This design was run with a modified .lib file in place of the original IHP SG13G2 PDK's. Gate delays, capacitances and power were changed (see the excerpt below), so these are not the results of the original IHP SG13G2. The PDK's .lef, .gds and wire RC files are unchanged.

**src/rtl/tag_write_scheduler.sv**
```systemverilog
// tag_write_scheduler
//   Sequences tag/state/LRU updates from the core-side and snoop controllers
//   onto the single write port of the MOESI tag array, and runs a
//   full-cache invalidate sweep on command.
//
//   Each source is buffered in a 2-entry FIFO. Snoop heads win arbitration
//   unless the core head has lost STARVE_LIMIT consecutive cycles, in which
//   case the core is forced through. A flush first drains both FIFOs
//   (DRAIN), then writes every {set, way} with an invalid line (FLUSH), then
//   pulses flush_done (DONE).
//
// Ports
//   clk, rst_n                 clock, asynchronous active-low reset
//   core_req_*                 core-side update request (valid/ready handshake)
//   snoop_req_*                snoop update request (valid/ready handshake)
//   flush_start                request an invalidate sweep (honoured in IDLE only)
//   flush_busy                 high from flush acceptance until sweep completes
//   flush_done                 one-cycle pulse after the last sweep write
//   write_en, write_*          registered tag array write strobe and fields

module tag_write_scheduler_fifo #(
    parameter int PW = 8
) (
    input  logic          clk,
    input  logic          rst_n,
    input  logic          push,
    input  logic [PW-1:0] push_data,
    input  logic          pop,
    output logic [PW-1:0] head,
    output logic          empty,
    output logic          full
);

    logic [PW-1:0] mem [2];
    logic          wr_ptr;
    logic          rd_ptr;
    logic [1:0]    count;

    always_ff @(posedge clk or negedge rst_n) begin
        if (!rst_n) begin
            wr_ptr <= 1'b0;
            rd_ptr <= 1'b0;
            count  <= 2'd0;
        end else begin
            if (push) wr_ptr <= ~wr_ptr;
            if (pop)  rd_ptr <= ~rd_ptr;
            if (push && !pop)      count <= count + 2'd1;
            else if (pop && !push) count <= count - 2'd1;
        end
    end

    // Storage carries no reset; occupancy alone decides what is meaningful.
    always_ff @(posedge clk) begin
        if (push) mem[wr_ptr] <= push_data;
    end

    assign head  = mem[rd_ptr];
    assign empty = (count == 2'd0);
    assign full  = (count == 2'd2);

endmodule

module tag_write_scheduler #(
    parameter  int SETS         = 128,
    parameter  int WAYS         = 4,
    parameter  int TAG_WIDTH    = 19,
    parameter  int LRU_BITS     = 2,
    parameter  int STARVE_LIMIT = 4,
    localparam int SW           = $clog2(SETS),
    localparam int WW           = $clog2(WAYS)
) (
    input  logic                 clk,
    input  logic                 rst_n,

    input  logic                 core_req_valid,
    output logic                 core_req_ready,
    input  logic [SW-1:0]        core_req_set,
    input  logic [WW-1:0]        core_req_way,
    input  logic [TAG_WIDTH-1:0] core_req_tag,
    input  logic                 core_req_line_valid,
    input  logic [2:0]           core_req_state,
    input  logic [LRU_BITS-1:0]  core_req_lru,

    input  logic                 snoop_req_valid,
    output logic                 snoop_req_ready,
    input  logic [SW-1:0]        snoop_req_set,
    input  logic [WW-1:0]        snoop_req_way,
    input  logic [TAG_WIDTH-1:0] snoop_req_tag,
    input  logic                 snoop_req_line_valid,
    input  logic [2:0]           snoop_req_state,
    input  logic [LRU_BITS-1:0]  snoop_req_lru,

    input  logic                 flush_start,
    output logic                 flush_busy,
    output logic                 flush_done,

    output logic                 write_en,
    output logic [SW-1:0]        write_set,
    output logic [WW-1:0]        write_way,
    output logic [TAG_WIDTH-1:0] write_tag,
    output logic                 write_valid,
    output logic [2:0]           write_state,
    output logic [LRU_BITS-1:0]  write_lru
);

    typedef struct packed {
        logic [SW-1:0]        set;
        logic [WW-1:0]        way;
        logic [TAG_WIDTH-1:0] tag;
        logic                 line_valid;
        logic [2:0]           state;
        logic [LRU_BITS-1:0]  lru;
    } req_t;

    localparam int PW = $bits(req_t);
    localparam int CW = $clog2(STARVE_LIMIT + 1);
    localparam int AW = SW + WW;

    typedef enum logic [1:0] {IDLE, DRAIN, FLUSH, DONE} state_t;

    state_t          state;
    state_t          state_nxt;

    req_t            core_in, snoop_in;
    req_t            core_head, snoop_head;
    req_t            grant_data;
    logic            core_empty, core_full;
    logic            snoop_empty, snoop_full;
    logic            core_push, snoop_push;
    logic            grant_core, grant_snoop;
    logic            arb_active;
    logic            start_sweep;
    logic            starve_hit;
    logic [CW-1:0]   starve_cnt;
    logic [AW-1:0]   sweep_cnt;
    logic [AW-1:0]   sweep_nxt;
    logic            sweep_last;

    assign core_in  = '{set: core_req_set, way: core_req_way, tag: core_req_tag,
                        line_valid: core_req_line_valid, state: core_req_state,
                        lru: core_req_lru};
    assign snoop_in = '{set: snoop_req_set, way: snoop_req_way, tag: snoop_req_tag,
                        line_valid: snoop_req_line_valid, state: snoop_req_state,
                        lru: snoop_req_lru};

    // Gating with rst_n keeps both readies low for the whole reset assertion,
    // even though the state register already reads IDLE.
    assign core_req_ready  = rst_n && (state == IDLE) && !core_full;
    assign snoop_req_ready = rst_n && (state == IDLE) && !snoop_full;
    assign core_push       = core_req_valid && core_req_ready;
    assign snoop_push      = snoop_req_valid && snoop_req_ready;

    tag_write_scheduler_fifo #(.PW(PW)) u_core_fifo (
        .clk       (clk),
        .rst_n     (rst_n),
        .push      (core_push),
        .push_data (core_in),
        .pop       (grant_core),
        .head      (core_head),
        .empty     (core_empty),
        .full      (core_full)
    );

    tag_write_scheduler_fifo #(.PW(PW)) u_snoop_fifo (
        .clk       (clk),
        .rst_n     (rst_n),
        .push      (snoop_push),
        .push_data (snoop_in),
        .pop       (grant_snoop),
        .head      (snoop_head),
        .empty     (snoop_empty),
        .full      (snoop_full)
    );

    // ---- arbitration over FIFO heads ----
    assign arb_active  = (state == IDLE) || (state == DRAIN);
    assign starve_hit  = (starve_cnt == CW'(STARVE_LIMIT));
    assign grant_snoop = arb_active && !snoop_empty && (core_empty || !starve_hit);
    assign grant_core  = arb_active && !core_empty && (snoop_empty || starve_hit);
    assign grant_data  = grant_snoop ? snoop_head : core_head;

    always_ff @(posedge clk or negedge rst_n) begin
        if (!rst_n) begin
            starve_cnt <= '0;
        end else if (!core_empty && !grant_core && arb_active) begin
            if (!starve_hit) starve_cnt <= starve_cnt + CW'(1);
        end else begin
            starve_cnt <= '0;
        end
    end

    // Sweep address: way in the low bits so it advances first. The counter
    // wraps back to zero on the last write, ready for the next flush.
    assign sweep_nxt   = sweep_cnt + AW'(1);
    assign sweep_last  = (sweep_cnt == {AW{1'b1}});
    assign start_sweep = (state == DRAIN) && core_empty && snoop_empty;

    always_ff @(posedge clk or negedge rst_n) begin
        if (!rst_n) begin
            sweep_cnt <= '0;
        end else if (state == FLUSH) begin
            sweep_cnt <= sweep_nxt;
        end
    end

    // ---- FSM ----
    always_ff @(posedge clk or negedge rst_n) begin
        if (!rst_n) state <= IDLE;
        else        state <= state_nxt;
    end

    always_comb begin
        state_nxt = state;
        case (state)
            IDLE:    if (flush_start) state_nxt = DRAIN;
            DRAIN:   if (start_sweep) state_nxt = FLUSH;
            FLUSH:   if (sweep_last)  state_nxt = DONE;
            DONE:    state_nxt = IDLE;
            default: state_nxt = IDLE;
        endcase
    end

    assign flush_busy = (state != IDLE);
    assign flush_done = (state == DONE);

    // ---- registered array write port ----
    // The sweep write for an address is registered one edge ahead, so the
    // FLUSH state spans exactly SETS*WAYS cycles with write_en high throughout.
    always_ff @(posedge clk or negedge rst_n) begin
        if (!rst_n) begin
            write_en    <= 1'b0;
            write_set   <= '0;
            write_way   <= '0;
            write_tag   <= '0;
            write_valid <= 1'b0;
            write_state <= 3'b000;
            write_lru   <= '0;
        end else begin
            write_en <= 1'b0;
            if (grant_snoop || grant_core) begin
                write_en    <= 1'b1;
                write_set   <= grant_data.set;
                write_way   <= grant_data.way;
                write_tag   <= grant_data.tag;
                write_valid <= grant_data.line_valid;
                write_state <= grant_data.state;
                write_lru   <= grant_data.lru;
            end else if (start_sweep || (state == FLUSH && !sweep_last)) begin
                write_en    <= 1'b1;
                write_set   <= start_sweep ? '0 : sweep_nxt[AW-1:WW];
                write_way   <= start_sweep ? '0 : sweep_nxt[WW-1:0];
                write_tag   <= '0;
                write_valid <= 1'b0;
                write_state <= 3'b000;
                write_lru   <= '0;
            end
        end
    end

endmodule

```
**config.mk**
```make
export PLATFORM = ihp-sg13g2
export DESIGN_NAME = tag_write_scheduler
export DESIGN_NICKNAME = d
export VERILOG_FILES = /design/src/rtl/tag_write_scheduler.sv
export SDC_FILE = /design/constraint.sdc
export NUM_CORES = 1
export LEC_CHECK = 0
export ABC_CLOCK_PERIOD_IN_PS = 1300
export BUFFER_PORTS_ARGS = -buffer_cell sg13g2_buf_2
export CAP_MARGIN = 20
export CORE_UTILIZATION = 49
export DETAILED_ROUTE_END_ITERATION = 7
export GPL_TIMING_DRIVEN = 0
export LIB_FILES = /design/modified/sg13g2_stdcell_typ_1p20V_25C.lib
export PLACE_DENSITY_LB_ADDON = 0.12
export RECOVER_POWER = 25
export SETUP_SLACK_MARGIN = 0.3
export SYNTH_ARGS = -nofsm -noshare
export SYNTH_HDL_FRONTEND = slang
export SYNTH_HIERARCHICAL = 1
export SYNTH_SLANG_ARGS = --single-unit
export TNS_END_PERCENT = 10
```
**constraint.sdc**
```tcl
create_clock -name clk -period 1.3 [get_ports clk]
set_clock_uncertainty 0.05 [all_clocks]
set_input_delay 0.325 -clock clk [delete_from_list [all_inputs] [get_ports clk]]
set_output_delay 0.325 -clock clk [all_outputs]
set_load 0.01 [all_outputs]
```
**ihp-sg13g2_excerpts/config.mk**
```make
# Excerpt of ihp-sg13g2/config.mk
# The design's config.mk overrides what is set with ?=.
export DONT_USE_CELLS += \
sg13g2_lgcp_1 \
sg13g2_sighold \
sg13g2_slgcp_1 \
sg13g2_dfrbp_2
export IO_PLACER_V ?= Metal2
export IO_PLACER_H ?= Metal3
export MIN_ROUTING_LAYER    ?= Metal2
export MAX_ROUTING_LAYER    ?= Metal5
```
**ihp-sg13g2_excerpts/tech.lef**
```lef
# Excerpt of ihp-sg13g2/lef/sg13g2_tech.lef
LAYER Metal2
  TYPE ROUTING ;
  DIRECTION VERTICAL ;
  PITCH 0.48 ;
  WIDTH 0.20 ;
END Metal2
LAYER Metal3
  TYPE ROUTING ;
  DIRECTION HORIZONTAL ;
  PITCH 0.42 ;
  WIDTH 0.20 ;
END Metal3
LAYER Metal4
  TYPE ROUTING ;
  DIRECTION VERTICAL ;
  PITCH 0.48 ;
  WIDTH 0.20 ;
END Metal4
LAYER Metal5
  TYPE ROUTING ;
  DIRECTION HORIZONTAL ;
  PITCH 0.42 ;
  WIDTH 0.20 ;
END Metal5
# Excerpt of ihp-sg13g2/lef/sg13g2_stdcell.lef
SITE CoreSite
  CLASS CORE ;
  SIZE 0.48 BY 3.78 ;
END CoreSite
```
**ihp-sg13g2_excerpts/setRC.tcl**
```tcl
# Excerpt of ihp-sg13g2/setRC.tcl
# kohm/um and pF/um, for estimates until the routed wires are extracted.
set_layer_rc -layer Metal2 -resistance 2.53519E-03 -capacitance 1.69121E-04
set_layer_rc -layer Metal3 -resistance 1.54329E-03 -capacitance 1.82832E-04
set_layer_rc -layer Metal4 -resistance 6.31424E-04 -capacitance 1.66454E-04
set_layer_rc -layer Metal5 -resistance 6.84051E-04 -capacitance 8.57431E-05
set_wire_rc -signal -resistance 2.07259E-03 -capacitance 1.73072E-04
set_wire_rc -clock -resistance 2.48603E-03 -capacitance 1.44812E-04
```
**ihp-sg13g2_excerpts/modified/cells.lib**
```liberty
/* modified .lib (not the original values) */
/* An excerpt, not the whole library; the values are the modified ones that the flow read. It holds,
   for a selection of cell families, the type with the most instances after synthesis of run 1. Some
   cells of the worst setup path after layout of run 1 are included. Some of that path's arcs have
   their delay table, with only the index points near the path's slews and loads. Of an arc's
   conditions, only those that set its delay on the path are kept. The other tables are samples, cut
   to their first index points. Other cells, attributes and tables are omitted. */
/* /design/modified/sg13g2_stdcell_typ_1p20V_25C.lib (modified) */
library (sg13g2_stdcell_typ_1p20V_25C) {
  delay_model : table_lookup;
  capacitive_load_unit (1,pf);
  leakage_power_unit : "1pW";
  time_unit : "1ns";
  voltage_unit : "1V";
  nom_voltage : 1.2;
  power_lut_template (POWER_7x7ds1) {
    variable_1 : input_transition_time;
    variable_2 : total_output_net_capacitance;
  }
  lu_table_template (TIMING_DELAY_7x7ds1) {
    variable_1 : input_net_transition;
    variable_2 : total_output_net_capacitance;
  }
  power_lut_template (passive_POWER_7x1ds1) {
    variable_1 : input_transition_time;
  }
  cell (sg13g2_a22oi_1) {
    area : 10.8486;
    cell_leakage_power : 79.153;
    pin (Y) {
      direction : "output";
      function : "!((A1*A2)+(B1*B2))";
      max_capacitance : 0.3;
      timing () {
        related_pin : "A1";
        timing_sense : negative_unate;
        timing_type : combinational;
        cell_rise (TIMING_DELAY_7x7ds1) {
          index_1 ("0.0186, 0.0966, 0.174");
          index_2 ("0.001, 0.0234, 0.039");
          values ( \
            "0.041638, 0.142873, 0.212321", \
            "0.0631616, 0.168519, 0.238253", \
            "0.0759609, 0.189866, 0.260224" \
          );
        }
      }
    }
    pin (A1) {
      direction : "input";
      capacitance : 0.00263807;
    }
    pin (A2) {
      direction : "input";
      capacitance : 0.00263134;
    }
    pin (B1) {
      direction : "input";
      capacitance : 0.00258219;
    }
    pin (B2) {
      direction : "input";
      capacitance : 0.00256308;
    }
  }
  cell (sg13g2_and2_1) {
    area : 9.072;
    cell_leakage_power : 48.1635;
    pin (X) {
      direction : "output";
      function : "(A*B)";
      max_capacitance : 0.3;
    }
    pin (A) {
      direction : "input";
      capacitance : 0.00211032;
    }
    pin (B) {
      direction : "input";
      capacitance : 0.00210498;
    }
  }
  cell (sg13g2_and2_2) {
    area : 10.8864;
    pin (X) {
      direction : "output";
      function : "(A*B)";
      max_capacitance : 0.6;
      timing () {
        related_pin : "B";
        timing_sense : positive_unate;
        timing_type : combinational;
        cell_rise (TIMING_DELAY_7x7ds1) {
          index_1 ("0.0186, 0.0966");
          index_2 ("0.001, 0.0468, 0.078");
          values ( \
            "0.0716968, 0.136301, 0.172844", \
            "0.0995884, 0.164778, 0.201366" \
          );
        }
      }
    }
    pin (A) {
      direction : "input";
      capacitance : 0.00210707;
    }
    pin (B) {
      direction : "input";
      capacitance : 0.00211917;
    }
  }
  cell (sg13g2_buf_1) {
    area : 7.2576;
    pin (X) {
      direction : "output";
      function : "A";
      max_capacitance : 0.3;
      timing () {
        related_pin : "A";
        timing_sense : positive_unate;
        timing_type : combinational;
        cell_fall (TIMING_DELAY_7x7ds1) {
          index_1 ("0.0186, 0.0966");
          index_2 ("0.001, 0.0234, 0.039");
          values ( \
            "0.0389967, 0.0798393, 0.105653", \
            "0.0632562, 0.105181, 0.131043" \
          );
        }
      }
    }
    pin (A) {
      direction : "input";
      capacitance : 0.00185598;
    }
  }
  cell (sg13g2_buf_8) {
    area : 23.5872;
    cell_leakage_power : 263.222;
    pin (X) {
      direction : "output";
      function : "A";
      max_capacitance : 2.4;
      internal_power () {
        related_pin : "A";
        rise_power (POWER_7x7ds1) {
          index_1 ("0.0186, 0.0966, 0.174");
          index_2 ("0.001, 0.1872");
          values ( \
            "0.0280486, 0.0312564", \
            "0.027496, 0.0297158", \
            "0.0278413, 0.0292512" \
          );
        }
      }
    }
    pin (A) {
      direction : "input";
      capacitance : 0.00702394;
    }
  }
  cell (sg13g2_dfrbpq_1) {
    area : 48.9888;
    cell_leakage_power : 362.466;
    pin (Q) {
      direction : "output";
      function : "IQ";
      max_capacitance : 0.3;
      timing () {
        related_pin : "CLK";
        timing_sense : non_unate;
        timing_type : rising_edge;
        cell_rise (TIMING_DELAY_7x7ds1) {
          index_1 ("0.0186, 0.0966, 0.174");
          index_2 ("0.001, 0.0234");
          values ( \
            "0.135991, 0.192754", \
            "0.168678, 0.225941", \
            "0.19101, 0.248168" \
          );
        }
      }
    }
    pin (CLK) {
      direction : "input";
      capacitance : 0.00218805;
      internal_power () {
        rise_power (passive_POWER_7x1ds1) {
          index_1 ("0.0186, 0.0966");
          values ( \
            "0.00938978, 0.00906142" \
          );
        }
      }
    }
    pin (D) {
      direction : "input";
      capacitance : 0.0011215;
    }
    pin (RESET_B) {
      direction : "input";
      capacitance : 0.00401846;
    }
    ff (IQ,IQN) {
      clear : "RESET_B'";
      clocked_on : "CLK";
      next_state : "D";
    }
  }
  cell (sg13g2_inv_1) {
    area : 5.4432;
    cell_leakage_power : 40.9521;
    pin (Y) {
      direction : "output";
      function : "!(A)";
      max_capacitance : 0.3;
      timing () {
        related_pin : "A";
        timing_sense : negative_unate;
        timing_type : combinational;
        cell_rise (TIMING_DELAY_7x7ds1) {
          index_1 ("0.0186, 0.0966, 0.174");
          index_2 ("0.001, 0.0234");
          values ( \
            "0.0226212, 0.0933866", \
            "0.0438167, 0.140117", \
            "0.0544052, 0.177133" \
          );
        }
      }
    }
    pin (A) {
      direction : "input";
      capacitance : 0.00217926;
    }
  }
  cell (sg13g2_mux2_1) {
    area : 18.144;
    cell_leakage_power : 155.194;
    pin (X) {
      direction : "output";
      function : "(!S*A0)+(S*A1)";
      max_capacitance : 0.3;
      timing () {
        related_pin : "S";
        timing_sense : negative_unate;
        timing_type : combinational;
        when : "(A0 * !A1)";
        cell_fall (TIMING_DELAY_7x7ds1) {
          index_1 ("0.0186, 0.0966");
          index_2 ("0.001, 0.0234");
          values ( \
            "0.166328, 0.245621", \
            "0.20639, 0.285596" \
          );
        }
      }
      internal_power () {
        related_pin : "S";
        rise_power (POWER_7x7ds1) {
          index_1 ("0.0186, 0.0966");
          index_2 ("0.001, 0.0234");
          values ( \
            "0.0110737, 0.011538", \
            "0.0109622, 0.011403" \
          );
        }
      }
    }
    pin (A0) {
      direction : "input";
      capacitance : 0.00230786;
    }
    pin (A1) {
      direction : "input";
      capacitance : 0.00239423;
    }
    pin (S) {
      direction : "input";
      capacitance : 0.00419176;
    }
  }
  cell (sg13g2_nand2_1) {
    area : 7.2576;
    cell_leakage_power : 40.6228;
    pin (Y) {
      direction : "output";
      function : "!(A*B)";
      max_capacitance : 0.3;
    }
    pin (A) {
      direction : "input";
      capacitance : 0.00282821;
    }
    pin (B) {
      direction : "input";
      capacitance : 0.00291856;
    }
  }
  cell (sg13g2_nand3b_1) {
    area : 12.7008;
    pin (Y) {
      direction : "output";
      function : "!(!A_N*B*C)";
      max_capacitance : 0.3;
      timing () {
        related_pin : "B";
        timing_sense : negative_unate;
        timing_type : combinational;
        cell_fall (TIMING_DELAY_7x7ds1) {
          index_1 ("0.0186, 0.0966");
          index_2 ("0.001, 0.0234, 0.039");
          values ( \
            "0.0669155, 0.22898, 0.340037", \
            "0.0964232, 0.268867, 0.380475" \
          );
        }
      }
    }
    pin (A_N) {
      direction : "input";
      capacitance : 0.00217811;
    }
    pin (B) {
      direction : "input";
      capacitance : 0.00291363;
    }
    pin (C) {
      direction : "input";
      capacitance : 0.00293004;
    }
  }
  cell (sg13g2_nor2_1) {
    area : 7.2576;
    cell_leakage_power : 49.7541;
    pin (Y) {
      direction : "output";
      function : "!(A+B)";
      max_capacitance : 0.3;
    }
    pin (A) {
      direction : "input";
      capacitance : 0.0022197;
    }
    pin (B) {
      direction : "input";
      capacitance : 0.00213091;
    }
  }
  cell (sg13g2_nor2b_2) {
    area : 12.7008;
    pin (Y) {
      direction : "output";
      function : "!(A+!B_N)";
      max_capacitance : 0.6;
      timing () {
        related_pin : "B_N";
        timing_sense : positive_unate;
        timing_type : combinational;
        cell_rise (TIMING_DELAY_7x7ds1) {
          index_1 ("0.0186, 0.0966");
          index_2 ("0.001, 0.0468, 0.078");
          values ( \
            "0.0636314, 0.173325, 0.246062", \
            "0.094433, 0.204223, 0.27719" \
          );
        }
      }
    }
    pin (A) {
      direction : "input";
      capacitance : 0.0041403;
    }
    pin (B_N) {
      direction : "input";
      capacitance : 0.00195674;
    }
  }
  cell (sg13g2_o21ai_1) {
    area : 9.072;
    cell_leakage_power : 83.5824;
    pin (Y) {
      direction : "output";
      function : "!((A1+A2)*B1)";
      max_capacitance : 0.3;
      timing () {
        related_pin : "A1";
        timing_sense : negative_unate;
        timing_type : combinational;
        cell_rise (TIMING_DELAY_7x7ds1) {
          index_1 ("0.0186, 0.0966");
          index_2 ("0.001, 0.0234");
          values ( \
            "0.0507995, 0.169957", \
            "0.0724647, 0.194584" \
          );
        }
      }
    }
    pin (A1) {
      direction : "input";
      capacitance : 0.00269724;
    }
    pin (A2) {
      direction : "input";
      capacitance : 0.00267248;
    }
    pin (B1) {
      direction : "input";
      capacitance : 0.0025677;
    }
  }
  cell (sg13g2_or2_1) {
    area : 9.072;
    cell_leakage_power : 55.1496;
    pin (X) {
      direction : "output";
      function : "(A+B)";
      max_capacitance : 0.3;
      timing () {
        related_pin : "A";
        timing_sense : positive_unate;
        timing_type : combinational;
        cell_rise (TIMING_DELAY_7x7ds1) {
          index_1 ("0.0186, 0.0966, 0.174");
          index_2 ("0.001, 0.0234, 0.039");
          values ( \
            "0.037202, 0.0807451, 0.109411", \
            "0.0617301, 0.105618, 0.134319", \
            "0.077548, 0.12201, 0.150684" \
          );
        }
      }
    }
    pin (A) {
      direction : "input";
      capacitance : 0.00237;
    }
    pin (B) {
      direction : "input";
      capacitance : 0.00220524;
    }
  }
  cell (sg13g2_tiehi) {
    area : 7.2576;
    cell_leakage_power : 30.1944;
    pin (L_HI) {
      direction : "output";
      function : "1";
    }
  }
  cell (sg13g2_xnor2_1) {
    area : 14.5152;
    cell_leakage_power : 68.1684;
    pin (Y) {
      direction : "output";
      function : "!(A^B)";
      max_capacitance : 0.3;
      timing () {
        related_pin : "A";
        timing_sense : non_unate;
        timing_type : combinational;
        cell_rise (TIMING_DELAY_7x7ds1) {
          index_1 ("0.0186, 0.0966, 0.174");
          index_2 ("0.001, 0.0234, 0.039");
          values ( \
            "0.0511323, 0.17523, 0.259766", \
            "0.0770215, 0.205468, 0.290346", \
            "0.0931044, 0.231585, 0.317196" \
          );
        }
      }
    }
    pin (A) {
      direction : "input";
      capacitance : 0.00404769;
    }
    pin (B) {
      direction : "input";
      capacitance : 0.00366358;
    }
  }
}
```
The following results are with the modified .lib, not the original.
Cells and area after synthesis of run 1, for the excerpt's cell types
{"cell": "mux2_1", "count": 197, "total_area_um2": 3574.4}
{"cell": "dfrbpq_1", "count": 193, "total_area_um2": 9454.8}
{"cell": "inv_1", "count": 30, "total_area_um2": 163.3}
{"cell": "o21ai_1", "count": 29, "total_area_um2": 263.1}
{"cell": "a22oi_1", "count": 26, "total_area_um2": 282.1}
{"cell": "nor2_1", "count": 21, "total_area_um2": 152.4}
{"cell": "xnor2_1", "count": 16, "total_area_um2": 232.2}
{"cell": "buf_8", "count": 13, "total_area_um2": 306.6}
{"cell": "buf_1", "count": 9, "total_area_um2": 65.3}
{"cell": "nand2_1", "count": 9, "total_area_um2": 65.3}
{"cell": "and2_1", "count": 8, "total_area_um2": 72.6}
{"cell": "nand3b_1", "count": 4, "total_area_um2": 50.8}
{"cell": "or2_1", "count": 2, "total_area_um2": 18.1}
{"cell": "tiehi", "count": 2, "total_area_um2": 14.5}
{"cell": "other types (18)", "count": 86, "total_area_um2": 1206.6}
{"cell": "total", "count": 645, "total_area_um2": 15922.2}

Cell delays on the worst setup path of the routed design of run 1
Loads are pin plus wire capacitance. Wire resistance can move a delay away from a plain table lookup.
{"block": "layout_path_start", "kind": "input to register", "input_arrival_ns": 0.3250}
{"cell": "buf_16", "pins": "A->X", "edge_in_out": "rise->rise", "input_wire_delay_ns": 0.0002, "input_slew_ns": 0.0004, "fanout": 1, "load_cap_pF": 0.0197, "arc_delay_ns": 0.0376}
{"cell": "buf_16", "pins": "A->X", "edge_in_out": "rise->rise", "input_wire_delay_ns": 0.0005, "input_slew_ns": 0.0133, "fanout": 2, "load_cap_pF": 0.0234, "arc_delay_ns": 0.0427}
{"cell": "buf_16", "pins": "A->X", "edge_in_out": "rise->rise", "input_wire_delay_ns": 0.0006, "input_slew_ns": 0.0144, "fanout": 2, "load_cap_pF": 0.0203, "arc_delay_ns": 0.0427}
{"cell": "buf_16", "pins": "A->X", "edge_in_out": "rise->rise", "input_wire_delay_ns": 0.0004, "input_slew_ns": 0.0139, "fanout": 2, "load_cap_pF": 0.0271, "arc_delay_ns": 0.0435}
{"cell": "buf_16", "pins": "A->X", "edge_in_out": "rise->rise", "input_wire_delay_ns": 0.0007, "input_slew_ns": 0.0150, "fanout": 2, "load_cap_pF": 0.0094, "arc_delay_ns": 0.0414}
{"cell": "nand3b_1", "pins": "B->Y", "edge_in_out": "rise->fall", "input_wire_delay_ns": 0.0001, "input_slew_ns": 0.0120, "fanout": 2, "load_cap_pF": 0.0051, "arc_delay_ns": 0.0942}
{"cell": "buf_1", "pins": "A->X", "edge_in_out": "fall->fall", "input_wire_delay_ns": 0.0000, "input_slew_ns": 0.0841, "fanout": 1, "load_cap_pF": 0.0048, "arc_delay_ns": 0.0664}
{"cell": "nor2_2", "pins": "A->Y", "edge_in_out": "fall->rise", "input_wire_delay_ns": 0.0000, "input_slew_ns": 0.0196, "fanout": 2, "load_cap_pF": 0.0076, "arc_delay_ns": 0.0482}
{"cell": "and2_2", "pins": "B->X", "edge_in_out": "rise->rise", "input_wire_delay_ns": 0.0001, "input_slew_ns": 0.0397, "fanout": 3, "load_cap_pF": 0.0219, "arc_delay_ns": 0.1085}
{"cell": "nor2b_2", "pins": "B_N->Y", "edge_in_out": "rise->rise", "input_wire_delay_ns": 0.0006, "input_slew_ns": 0.0502, "fanout": 1, "load_cap_pF": 0.0096, "arc_delay_ns": 0.0967}
{"cell": "buf_8", "pins": "A->X", "edge_in_out": "rise->rise", "input_wire_delay_ns": 0.0001, "input_slew_ns": 0.0496, "fanout": 5, "load_cap_pF": 0.0563, "arc_delay_ns": 0.0676}
{"cell": "buf_8", "pins": "A->X", "edge_in_out": "rise->rise", "input_wire_delay_ns": 0.0015, "input_slew_ns": 0.0304, "fanout": 3, "load_cap_pF": 0.0397, "arc_delay_ns": 0.0564}
{"cell": "buf_16", "pins": "A->X", "edge_in_out": "rise->rise", "input_wire_delay_ns": 0.0009, "input_slew_ns": 0.0240, "fanout": 8, "load_cap_pF": 0.0757, "arc_delay_ns": 0.0539}
{"cell": "mux2_1", "pins": "S->X", "edge_in_out": "rise->fall", "input_wire_delay_ns": 0.0017, "input_slew_ns": 0.0236, "fanout": 1, "load_cap_pF": 0.0054, "arc_delay_ns": 0.1844}
{"block": "layout_capture", "t_arrival_ns": 1.3165, "required_time_ns": 1.3848, "setup_slack_ns": 0.0682}

The following results are with the modified .lib, not the original.
==> run_results.csv, run 1 <==
group,metric,value,unit
timing,fmax,811.8,MHz
power,total_power,11.30,mW
synthesis,synthTopCellsByArea,"dfrbpq_1 59%, mux2_1 22%, buf_8 1.9%, a22oi_1 1.8%, o21ai_1 1.7%",
final_layout,design_area,20990,µm²
critical_path,worstPathArrival,1.32,ns
cts,root_buffer,"buf_8",
power,p_leak,456.9,nW
flow_run,maxCapViolCount,0,
cts,numCtsBuffers,49,
global_routing,track_usage,9.243,%
place,detailed_place_hpwl,23.95,mm
routing,drtIter0Drc,227,
synthesis,seq_area_frac_synth,59.38,%
outcome,status,"complete, but fails checks",
power,power.density,538.4,nW/µm²
global_routing,grt_max_degree,17,
critical_path,cp-end-kind,"flop",
critical_path,crit_type,"in2reg",
cts,cts_num_sinks,193,
critical_path,critPathLaunchType,"input pin",
place,numPortBuffers,111,
final_layout,seq_area,9458,µm²
routing,ant_nets,0,
outcome,failed_checks,"fanout limit",
routing,drtPass1Iterations,4,
final_layout,nFillCells,1430,
synthesis,synth_area,15920,µm²
cts,cts_buffer_depth,3,
synthesis,ys_ff_latch,193,
routing,drcViolationCount,0,
routing,via_count,5877,
routing,vias_per_cell,5.700,
synthesis,synth_most_common_cell,"mux2_1",
synthesis,syn_avg_cell_area,24.69,µm²
timing,fin_setup_tns,0,ns
final_layout,nets,1105,
floorplan,rows,47,
synthesis,synth_top_cell_area_share,59.38,%
timing,maxSlewViolCount,0,
floorplan,taps,0,
floorplan,dieWidth,215.3,µm
critical_path,path_max_fanout,8,
synthesis,yosys_warnings,5,
global_routing,grt_overflow,0,
synthesis,synth_cell_types,32,
synthesis,synthTopCellsByCount,"197 x mux2_1, 193 x dfrbpq_1, 30 x inv_1, 29 x o21ai_1, 26 x a22oi_1",
final_layout,final_layout_size_suffix_gt1_share,24.15,%
critical_path,reg2reg_setup_slack,0.10,ns
worst_hold_path,hold_path_class,"reg2reg",
cts,clkLatencyLatePin,0.24,ns
final_layout,n_antenna_cell,0,
global_routing,first_global_vias,6418,
global_routing,antenna_found_initial,0,
global_routing,grt_pass1_wl,47.52,mm
floorplan,die_area,46340,µm²
timing,relSlewSlack,92.20,%
timing,worstMarginPinSlew,0.1956,ns
cts,cts_tree,"built",
timing,rsz0062_at_grt,"yes",
routing,avgRoutedWirePerCell,31.11,µm
timing,holdWs,0.1925,ns
floorplan,coreArea,31980,µm²
routing,wirelength,32.07,mm
floorplan,io_pins,112,
synthesis,synth_top_cell_by_area,"dfrbpq_1",
timing,hold_violations,0,
place,place_congestion,0.5029,
cts,htree_levels,5,
final_layout,syn_to_final_growth,31.80,%
final_layout,post-route-util,65.63,%
timing,period_minus_slack,1.232,ns
timing,drv_fanout,1,
floorplan,fp.dieH,215.3,µm
timing,finalSetupViolCount,0,
place,place_area,18230,µm²
synthesis,netlist_instances,645,
cts,clk_pin_slew,0.02,ns
floorplan,start_util,49.79,%
power,ir_drop,7.260,mV
final_layout,multi_input_area,5643,µm²
synthesis,synthFlopType,"dfrbpq_1",
critical_path,cp.required,1.38,ns
timing,finalCritPeriodShare,94.75,%
registers in the layout, indices dropped and copies added (netlist names):
name and flops:
u_snoop_fifo/count 2, starve_cnt 3, u_core_fifo/wr_ptr 1, sweep_cnt 9, state 2, write_state 3, write_lru 2, u_snoop_fifo/mem 68
write_way 2, write_valid 1, u_core_fifo/count 2, u_snoop_fifo/wr_ptr 1, write_en 1, u_snoop_fifo/rd_ptr 1, write_set 7, u_core_fifo/mem 68
u_core_fifo/rd_ptr 1, write_tag 19
metrics by stage:
stage / std cells / setup WS (ns)
6_report: 1031 / 0.06822
5_1_grt: 1031 / 0.02665
4_1_cts: 1009 / 0.07644
3_5_place_dp: 932 / -1.014
3_3_place_gp: 890 / -0.7090
2_1_floorplan: 779 / 0.1065
critical path: stages:
cell,delay (ns)
buf_16,0.04
buf_16,0.04
buf_16,0.04
buf_16,0.04
buf_16,0.04
nand3b_1,0.09
buf_1,0.07
nor2_2,0.05
and2_2,0.11
nor2b_2,0.10
buf_8,0.07
buf_8,0.06
buf_16,0.05
mux2_1,0.18
cells in the final DEF (no fill, tap or decap), drive strengths merged:
cell type	instances
a21o	1
a21oi	10
a221oi	9
a22oi	26
and2	8
buf	288
dfrbpq	193
inv	31
mux2	205
nand2	11
nand2b	2
nand3	3
nand3b	4
nand4	2
nor2	27
nor2b	9
nor3	7
nor4	1
o21ai	29
or2	2
tiehi	136
xnor2	16
xor2	11
worst paths after layout:
kind                                     startpoint                               end  cells past startpoint
max reg2reg                    state[1]$_DFFE_PN0P_  u_core_fifo/mem[0][30]$_DFFE_PP_                     11
min in group asynchronous                     rst_n          write_set[1]$_DFFE_PN0P_                      4
max in group asynchronous                     rst_n        write_state[2]$_DFFE_PN0P_                      5
min reg2reg                write_set[0]$_DFFE_PN0P_          write_set[0]$_DFFE_PN0P_                      2
min                        write_set[0]$_DFFE_PN0P_          write_set[0]$_DFFE_PN0P_                      2
max                                           rst_n  u_core_fifo/mem[0][30]$_DFFE_PP_                     14
per-layer routing:
metal   GRT usage, %  up-vias  routed length [µm]
Metal1             -     3071                   -
Metal2         23.47     2708               17800
Metal3         14.41       98               13710
Metal4             0        0                 559
Metal5             0        -                   0
kinds of logic (layout without fill, tap and decap cells):
| logic type | after synthesis | after routing | share of synthesized area, % |
|---|---|---|---|
| xor+xnor | 27 | 27 | 2.461 |
| compound gates | 75 | 75 | 4.928 |
| other cells | 2 | 136 | 0.09116 |
| mux | 205 | 205 | 23.45 |
| flops | 193 | 193 | 59.38 |
| simple gates | 76 | 76 | 4.330 |
| buf+inv | 67 | 319 | 5.356 |
timing repair:
action / 4_1_cts / 5_1_grt
hold endpoints to repair: 0 / 0
setup buffers: 27 / 22
pin swaps: 8 / 4
setup endpoints to repair: 189 / 185
gates resized for setup: 78 / 34
hold buffers: 0 / 0
layout make-up:
type	count	area share [%]
Sequential cell	193	45.07
Inverter	30	0.8040
Timing Repair Buffer	202	11.16
Tie cell	136	4.703
Buffer	37	4.184
Clock buffer	49	7.167
Clock inverter	1	0.02594
Multi-Input combinational cell	383	26.89
power breakdown:
group	internal [mW]	switching [mW]
combinational	0.0660	0.108
sequential	6.83	0
clock	2.76	1.53
total	9.66	1.64
Note: power is estimated with default switching activity, not from simulation.
==> run 2, diff against run 1 <==
--- a/config.mk
+++ b/config.mk
@@ -6,5 +6,5 @@
 export NUM_CORES = 1
 export LEC_CHECK = 0
-export ABC_CLOCK_PERIOD_IN_PS = 1300
+export ABC_CLOCK_PERIOD_IN_PS = 1100
 export BUFFER_PORTS_ARGS = -buffer_cell sg13g2_buf_2
 export CAP_MARGIN = 20
==> constraint.sdc (replaced) <==
create_clock -name clk -period 1.1 [get_ports clk]
set_clock_uncertainty 0.05 [all_clocks]
set_input_delay 0.275 -clock clk [delete_from_list [all_inputs] [get_ports clk]]
set_output_delay 0.275 -clock clk [all_outputs]
set_load 0.05 [all_outputs]
The following results are with the modified .lib, not the original.
==> run 2 against run 1 <==
Net effect: non-clock buffer count shrank 12; critical path depth fell by 3; clock power is 18% higher; setup slack worse by 0.18 ns; the flow finishes with violations (fanout limit, setup timing); sequential power grew 18%; global-route usage is 0.12 points lower.
==> run_results.csv, run 2 (synthesis gave the netlist of run 1 again) <==
group,metric,value,unit
worst_hold_path,hold_path_depth,2,
global_routing,grt_pass1_wl,47.57,mm
place,place_congestion,0.5060,
floorplan,dieWidth,215.3,µm
final_layout,final_layout_size_suffix_gt1_share,31.60,%
critical_path,r2r_cells,11,
critical_path,crit_buf_inv,6,
critical_path,rr_startpoint,"state[0]$_DFFE_PN0P_",
worst_hold_path,min_from,"core_req_line_valid",
floorplan,rows,47,
cts,cts_tree,"built",
final_layout,design_area,21700,µm²
worst_hold_path,hold_path_end,"u_core_fifo/mem[0][5]$_DFFE_PP_",
timing,worstMarginPinSlew,0.2076,ns
floorplan,io_pins,112,
cts,clkLatencyLatePin,0.24,ns
final_layout,top_regs,"u_core_fifo/mem: 68 flops, u_snoop_fifo/mem: 68 flops, write_tag: 19 flops",
timing,drv_fanout,1,
routing,via_count,5786,
place,place_area,18230,µm²
power,ir_drop,18.07,mV
final_layout,multi_input_area,5665,µm²
cts,htree_levels,5,
routing,ant_nets,0,
timing,fmax,823.0,MHz
timing,finalSetupViolCount,133,
critical_path,cp-startpoint,"state[0]$_DFFE_PN0P_",
final_layout,nFillCells,1398,
timing,maxSlewViolCount,0,
floorplan,taps,0,
critical_path,cp.required,1.18,ns
worst_hold_path,hold_path_class,"in2reg",
timing,rsz0062_at_grt,"yes",
cts,numCtsBuffers,49,
critical_path,crit_chain,"buf_2 > buf_8 > nand3b_1 > buf_2 > nor2_2 > and2_2 > nor2b_2 > buf_8 > buf_16 > buf_16 > mux2_1",
place,detailed_place_hpwl,23.73,mm
critical_path,crit_type,"reg2reg",
routing,drcViolationCount,0,
final_layout,mostFrequentLayoutCells,"197 x mux2_1, 159 x dfrbpq_1, 136 x tiehi",
floorplan,start_util,49.79,%
timing,hold_violations,0,
critical_path,slowest_delay,0.19,ns
routing,drtIter0Drc,176,
final_layout,seq_area,9517,µm²
routing,wirelength,31.71,mm
floorplan,die_area,46340,µm²
final_layout,final_common_cell,"mux2_1",
timing,layout_setup_ws,-0.1150,ns
cts,cts_buffer_depth,3,
global_routing,antenna_found_initial,0,
final_layout,syn_to_final_growth,36.30,%
critical_path,worstPathArrival,1.30,ns
timing,finalCritPeriodShare,110.5,%
global_routing,grt_overflow,0,
critical_path,path_delay_family,"buffers and inverters",
floorplan,fp.dieH,215.3,µm
final_layout,n_antenna_cell,0,
global_routing,track_usage,9.127,%
cts,root_buffer,"buf_8",
cts,clk_pin_slew,0.02,ns
critical_path,cp-end-kind,"flop",
global_routing,grt_max_degree,17,
final_layout,nets,1093,
routing,avgRoutedWirePerCell,31.12,µm
outcome,status,"complete, but fails checks",
cts,cts_num_sinks,193,
routing,vias_per_cell,5.678,
outcome,failed_checks,"fanout limit, setup timing",
timing,relSlewSlack,91.72,%
critical_path,crit_slowest_cell,"mux2_1",
critical_path,path_max_fanout,8,
critical_path,reg2reg_to,"u_snoop_fifo/mem[0][26]$_DFFE_PP_",
floorplan,coreArea,31980,µm²
power,p_leak,443.9,nW
global_routing,first_global_vias,6462,
critical_path,reg2reg_setup_slack,-0.12,ns
flow_run,maxCapViolCount,0,
critical_path,critPathLaunchType,"flop",
timing,period_minus_slack,1.215,ns
routing,drtPass1Iterations,4,
place,numPortBuffers,111,
power,power.density,614.5,nW/µm²
place,dp_slack,-0.7910,ns
-- run 2: worst max-delay path by stage --
stage	depth (start not counted)	endpoint
after floorplan	7	u_snoop_fifo/mem[0][0]$_DFFE_PP_
after global placement	7	u_core_fifo/mem[1][3]$_DFFE_PP_
after detailed placement	10	u_core_fifo/mem[1][26]$_DFFE_PP_
after CTS	12	u_snoop_fifo/mem[0][11]$_DFFE_PP_
after global routing	11	u_snoop_fifo/mem[0][26]$_DFFE_PP_
final	11	u_snoop_fifo/mem[0][26]$_DFFE_PP_
-- run 2: metrics by stage --
stage                     TNS (ns)  util, %  power [mW]  instances  hold slack [ns]
after detailed placement   -100.01    56.99       8.285        931           0.1844
after global routing        -17.19    67.87       13.72       1019           0.1483
after floorplan             -22.87        -       8.158        779           0.1707
final                       -8.594    67.87       13.34       1019           0.1649
after CTS                   -7.019    66.63       13.38       1009           0.1496
after global placement     -118.32    56.06       8.272        890           0.1833
-- run 2: layout make-up --
cell class | instances | area share [%]
buffer | 37 | 4.121
clock buffer | 49 | 6.930
clock inverter | 1 | 0.02508
inverter | 30 | 0.8109
multi-input combinational | 383 | 26.10
sequential | 193 | 43.85
tie | 136 | 4.548
timing repair buffer | 190 | 13.62
-- run 2: power by group --
group | internal [mW] | total [mW] | switching [mW]
clock | 3.27 | 5.08 | 1.82
sequential | 8.08 | 8.08 | 0
combinational | 0.0543 | 0.177 | 0.123
-- run 2: metal layers --
layer | GRT usage (%) | routed length (µm) | vias up
Metal5 | 0 | 0 | -
Metal4 | 0 | 229 | 0
Metal3 | 14.51 | 13780 | 44
Metal2 | 22.81 | 17700 | 2689
Metal1 | - | - | 3053
-- run 2: repair_timing --
action,in CTS,in global routing
pin swaps,18,11
hold buffers,0,0
endpoints found under the setup margin,227,227
setup buffers,28,10
resized for setup,204,57
==> run 3, diff against run 2 <==
- CORE_UTILIZATION: 49 -> 35
The following results are with the modified .lib, not the original.
==> run 3 against run 2 <==
Net effect: the run still ends with fanout limit, setup timing unresolved; non-clock buffer count grew 6; clock power grew 1%; sequential share of layout area is essentially flat; core utilization shrank 20 points; final area is essentially flat; critical path depth grew 2; first-iteration DRC count shrank 7.4%; highest routed layer unchanged.
==> run_results.csv, run 3 (synthesis gave the netlist of run 1 again) <==
group,metric,value,unit
final_layout,mostFrequentLayoutCells,"197 x mux2_1, 161 x dfrbpq_1, 136 x tiehi",
critical_path,crit_chain,"buf_2 > buf_8 > inv_8 > nand3b_1 > buf_2 > nor2_2 > and2_2 > nor2b_2 > buf_8 > buf_1 > buf_8 > buf_16 > mux2_1",
critical_path,reg2reg_to,"u_snoop_fifo/mem[0][9]$_DFFE_PP_",
timing,period_minus_slack,1.229,ns
timing,relSlewSlack,92.12,%
critical_path,critPathLaunchType,"flop",
critical_path,crit_slowest_cell,"mux2_1",
place,detailed_place_hpwl,24.24,mm
flow_run,maxCapViolCount,0,
critical_path,crit_type,"reg2reg",
place,numPortBuffers,111,
routing,wirelength,32.77,mm
global_routing,antenna_found_initial,0,
floorplan,coreArea,45010,µm²
timing,fmax,813.8,MHz
critical_path,r2r_cells,13,
outcome,failed_checks,"fanout limit, setup timing",
place,place_area,18230,µm²
power,p_leak,853.8,nW
timing,worstMarginPinSlew,0.1976,ns
final_layout,final_layout_size_suffix_gt1_share,30.83,%
final_layout,post-route-util,48.23,%
final_layout,syn_to_final_growth,36.35,%
cts,clk_pin_slew,0.02,ns
critical_path,worstSetupPathDepth,13,
power,power.density,617.0,nW/µm²
cts,cts_tree,"built",
timing,maxSlewViolCount,0,
critical_path,rr_startpoint,"state[1]$_DFFE_PN0P_",
place,place_congestion,0.4958,
cts,cts_buffer_depth,3,
critical_path,slowest_delay,0.18,ns
worst_hold_path,min_from,"snoop_req_state[1]",
timing,drv_fanout,1,
timing,finalSetupViolCount,121,
outcome,status,"complete, but fails checks",
worst_hold_path,hold_path_end,"u_snoop_fifo/mem[0][3]$_DFFE_PP_",
routing,vias_per_cell,5.455,
global_routing,grt_max_degree,17,
cts,cts_hold_buf,0,
floorplan,fp.dieH,248.3,µm
cts,cts_num_sinks,193,
cts,numCtsBuffers,49,
cts,root_buffer,"buf_8",
cts,clkLatencyLatePin,0.25,ns
critical_path,crit_buf_inv,8,
global_routing,grt_overflow,0,
critical_path,path_max_fanout,8,
final_layout,nets,1099,
worst_hold_path,hold_path_depth,2,
floorplan,rows,56,
global_routing,track_usage,7.150,%
routing,drcViolationCount,0,
timing,layout_setup_ws,-0.1288,ns
critical_path,cp.required,1.20,ns
floorplan,start_util,35.38,%
routing,drtPass1Iterations,4,
floorplan,die_area,61650,µm²
routing,drtIter0Drc,163,
global_routing,first_global_vias,6366,
final_layout,n_antenna_cell,0,
routing,via_count,5591,
power,ir_drop,6.667,mV
routing,ant_nets,0,
floorplan,io_pins,112,
critical_path,crit_top_cell,"buf_8",
critical_path,cp-end-kind,"flop",
final_layout,top_regs,"u_core_fifo/mem: 68 flops, u_snoop_fifo/mem: 68 flops, write_tag: 19 flops",
worst_hold_path,hold_path_class,"in2reg",
timing,hold_violations,0,
floorplan,dieWidth,248.3,µm
final_layout,design_area,21710,µm²
timing,finalCritPeriodShare,111.7,%
critical_path,path_delay_family,"buffers and inverters",
routing,avgRoutedWirePerCell,31.97,µm
final_layout,final_common_cell,"mux2_1",
critical_path,reg2reg_setup_slack,-0.13,ns
critical_path,worstPathArrival,1.33,ns
cts,htree_levels,5,
global_routing,grt_pass1_wl,48.33,mm
floorplan,taps,0,
timing,rsz0062_at_grt,"yes",
-- run 3: how the worst max path moves through the flow --
stage / from / slack [ns] / to
after floorplan: rst_n / -0.18 / u_snoop_fifo/mem[0][0]$_DFFE_PP_
after global placement: rst_n / -1.08 / u_snoop_fifo/mem[1][32]$_DFFE_PP_
after detailed placement: rst_n / -0.97 / u_snoop_fifo/mem[1][32]$_DFFE_PP_
after CTS: state[0]$_DFFE_PN0P_ / -0.11 / u_snoop_fifo/mem[0][10]$_DFFE_PP_
after global routing: state[1]$_DFFE_PN0P_ / -0.18 / u_snoop_fifo/mem[0][7]$_DFFE_PP_
final: state[1]$_DFFE_PN0P_ / -0.13 / u_snoop_fifo/mem[0][9]$_DFFE_PP_
-- run 3: layout make-up --
cell class                 count  area, µm²
buffer                        37      894.5
tie                          136      987.0
inverter                      30      176.0
clock inverter                 1      5.443
sequential                   193       9513
timing repair buffer         196       2977
clock buffer                  49       1504
fill                        2525      23300
multi-input combinational    383       5654
-- run 3: power by group --
group          internal [mW]  switching (mW)
sequential              8.07               0
combinational         0.0566           0.118
clock                   3.27            1.88
-- run 3: repair_timing --
item	CTS	global route
endpoints found under the setup margin	227	227
pin swaps	30	11
setup buffers	28	15
gates resized for setup	240	20
-- run 3: through the flow --
step | instances | setup slack (ns) | TNS [ns] | power, mW | hold slack (ns)
floorplan | 779 | -0.1781 | -22.87 | 8.158 | 0.1707
global placement | 890 | -1.077 | -139.49 | 8.279 | 0.1811
detailed placement | 932 | -0.9669 | -122.53 | 8.287 | 0.1809
CTS | 1010 | -0.1068 | -7.156 | 13.50 | 0.1369
global route | 1025 | -0.1784 | -16.16 | 13.85 | 0.08492
finish | 1025 | -0.1288 | -6.443 | 13.40 | 0.1555
-- run 3: layer usage --
| layer | GRT usage (%) | part of all wire (%) | wire [µm] |
|---|---|---|---|
| Metal4 | 0 | 0.55 | 180 |
| Metal2 | 17.01 | 54 | 17730 |
| Metal5 | 0 | 0 | 0 |
| Metal3 | 12.05 | 45 | 14860 |
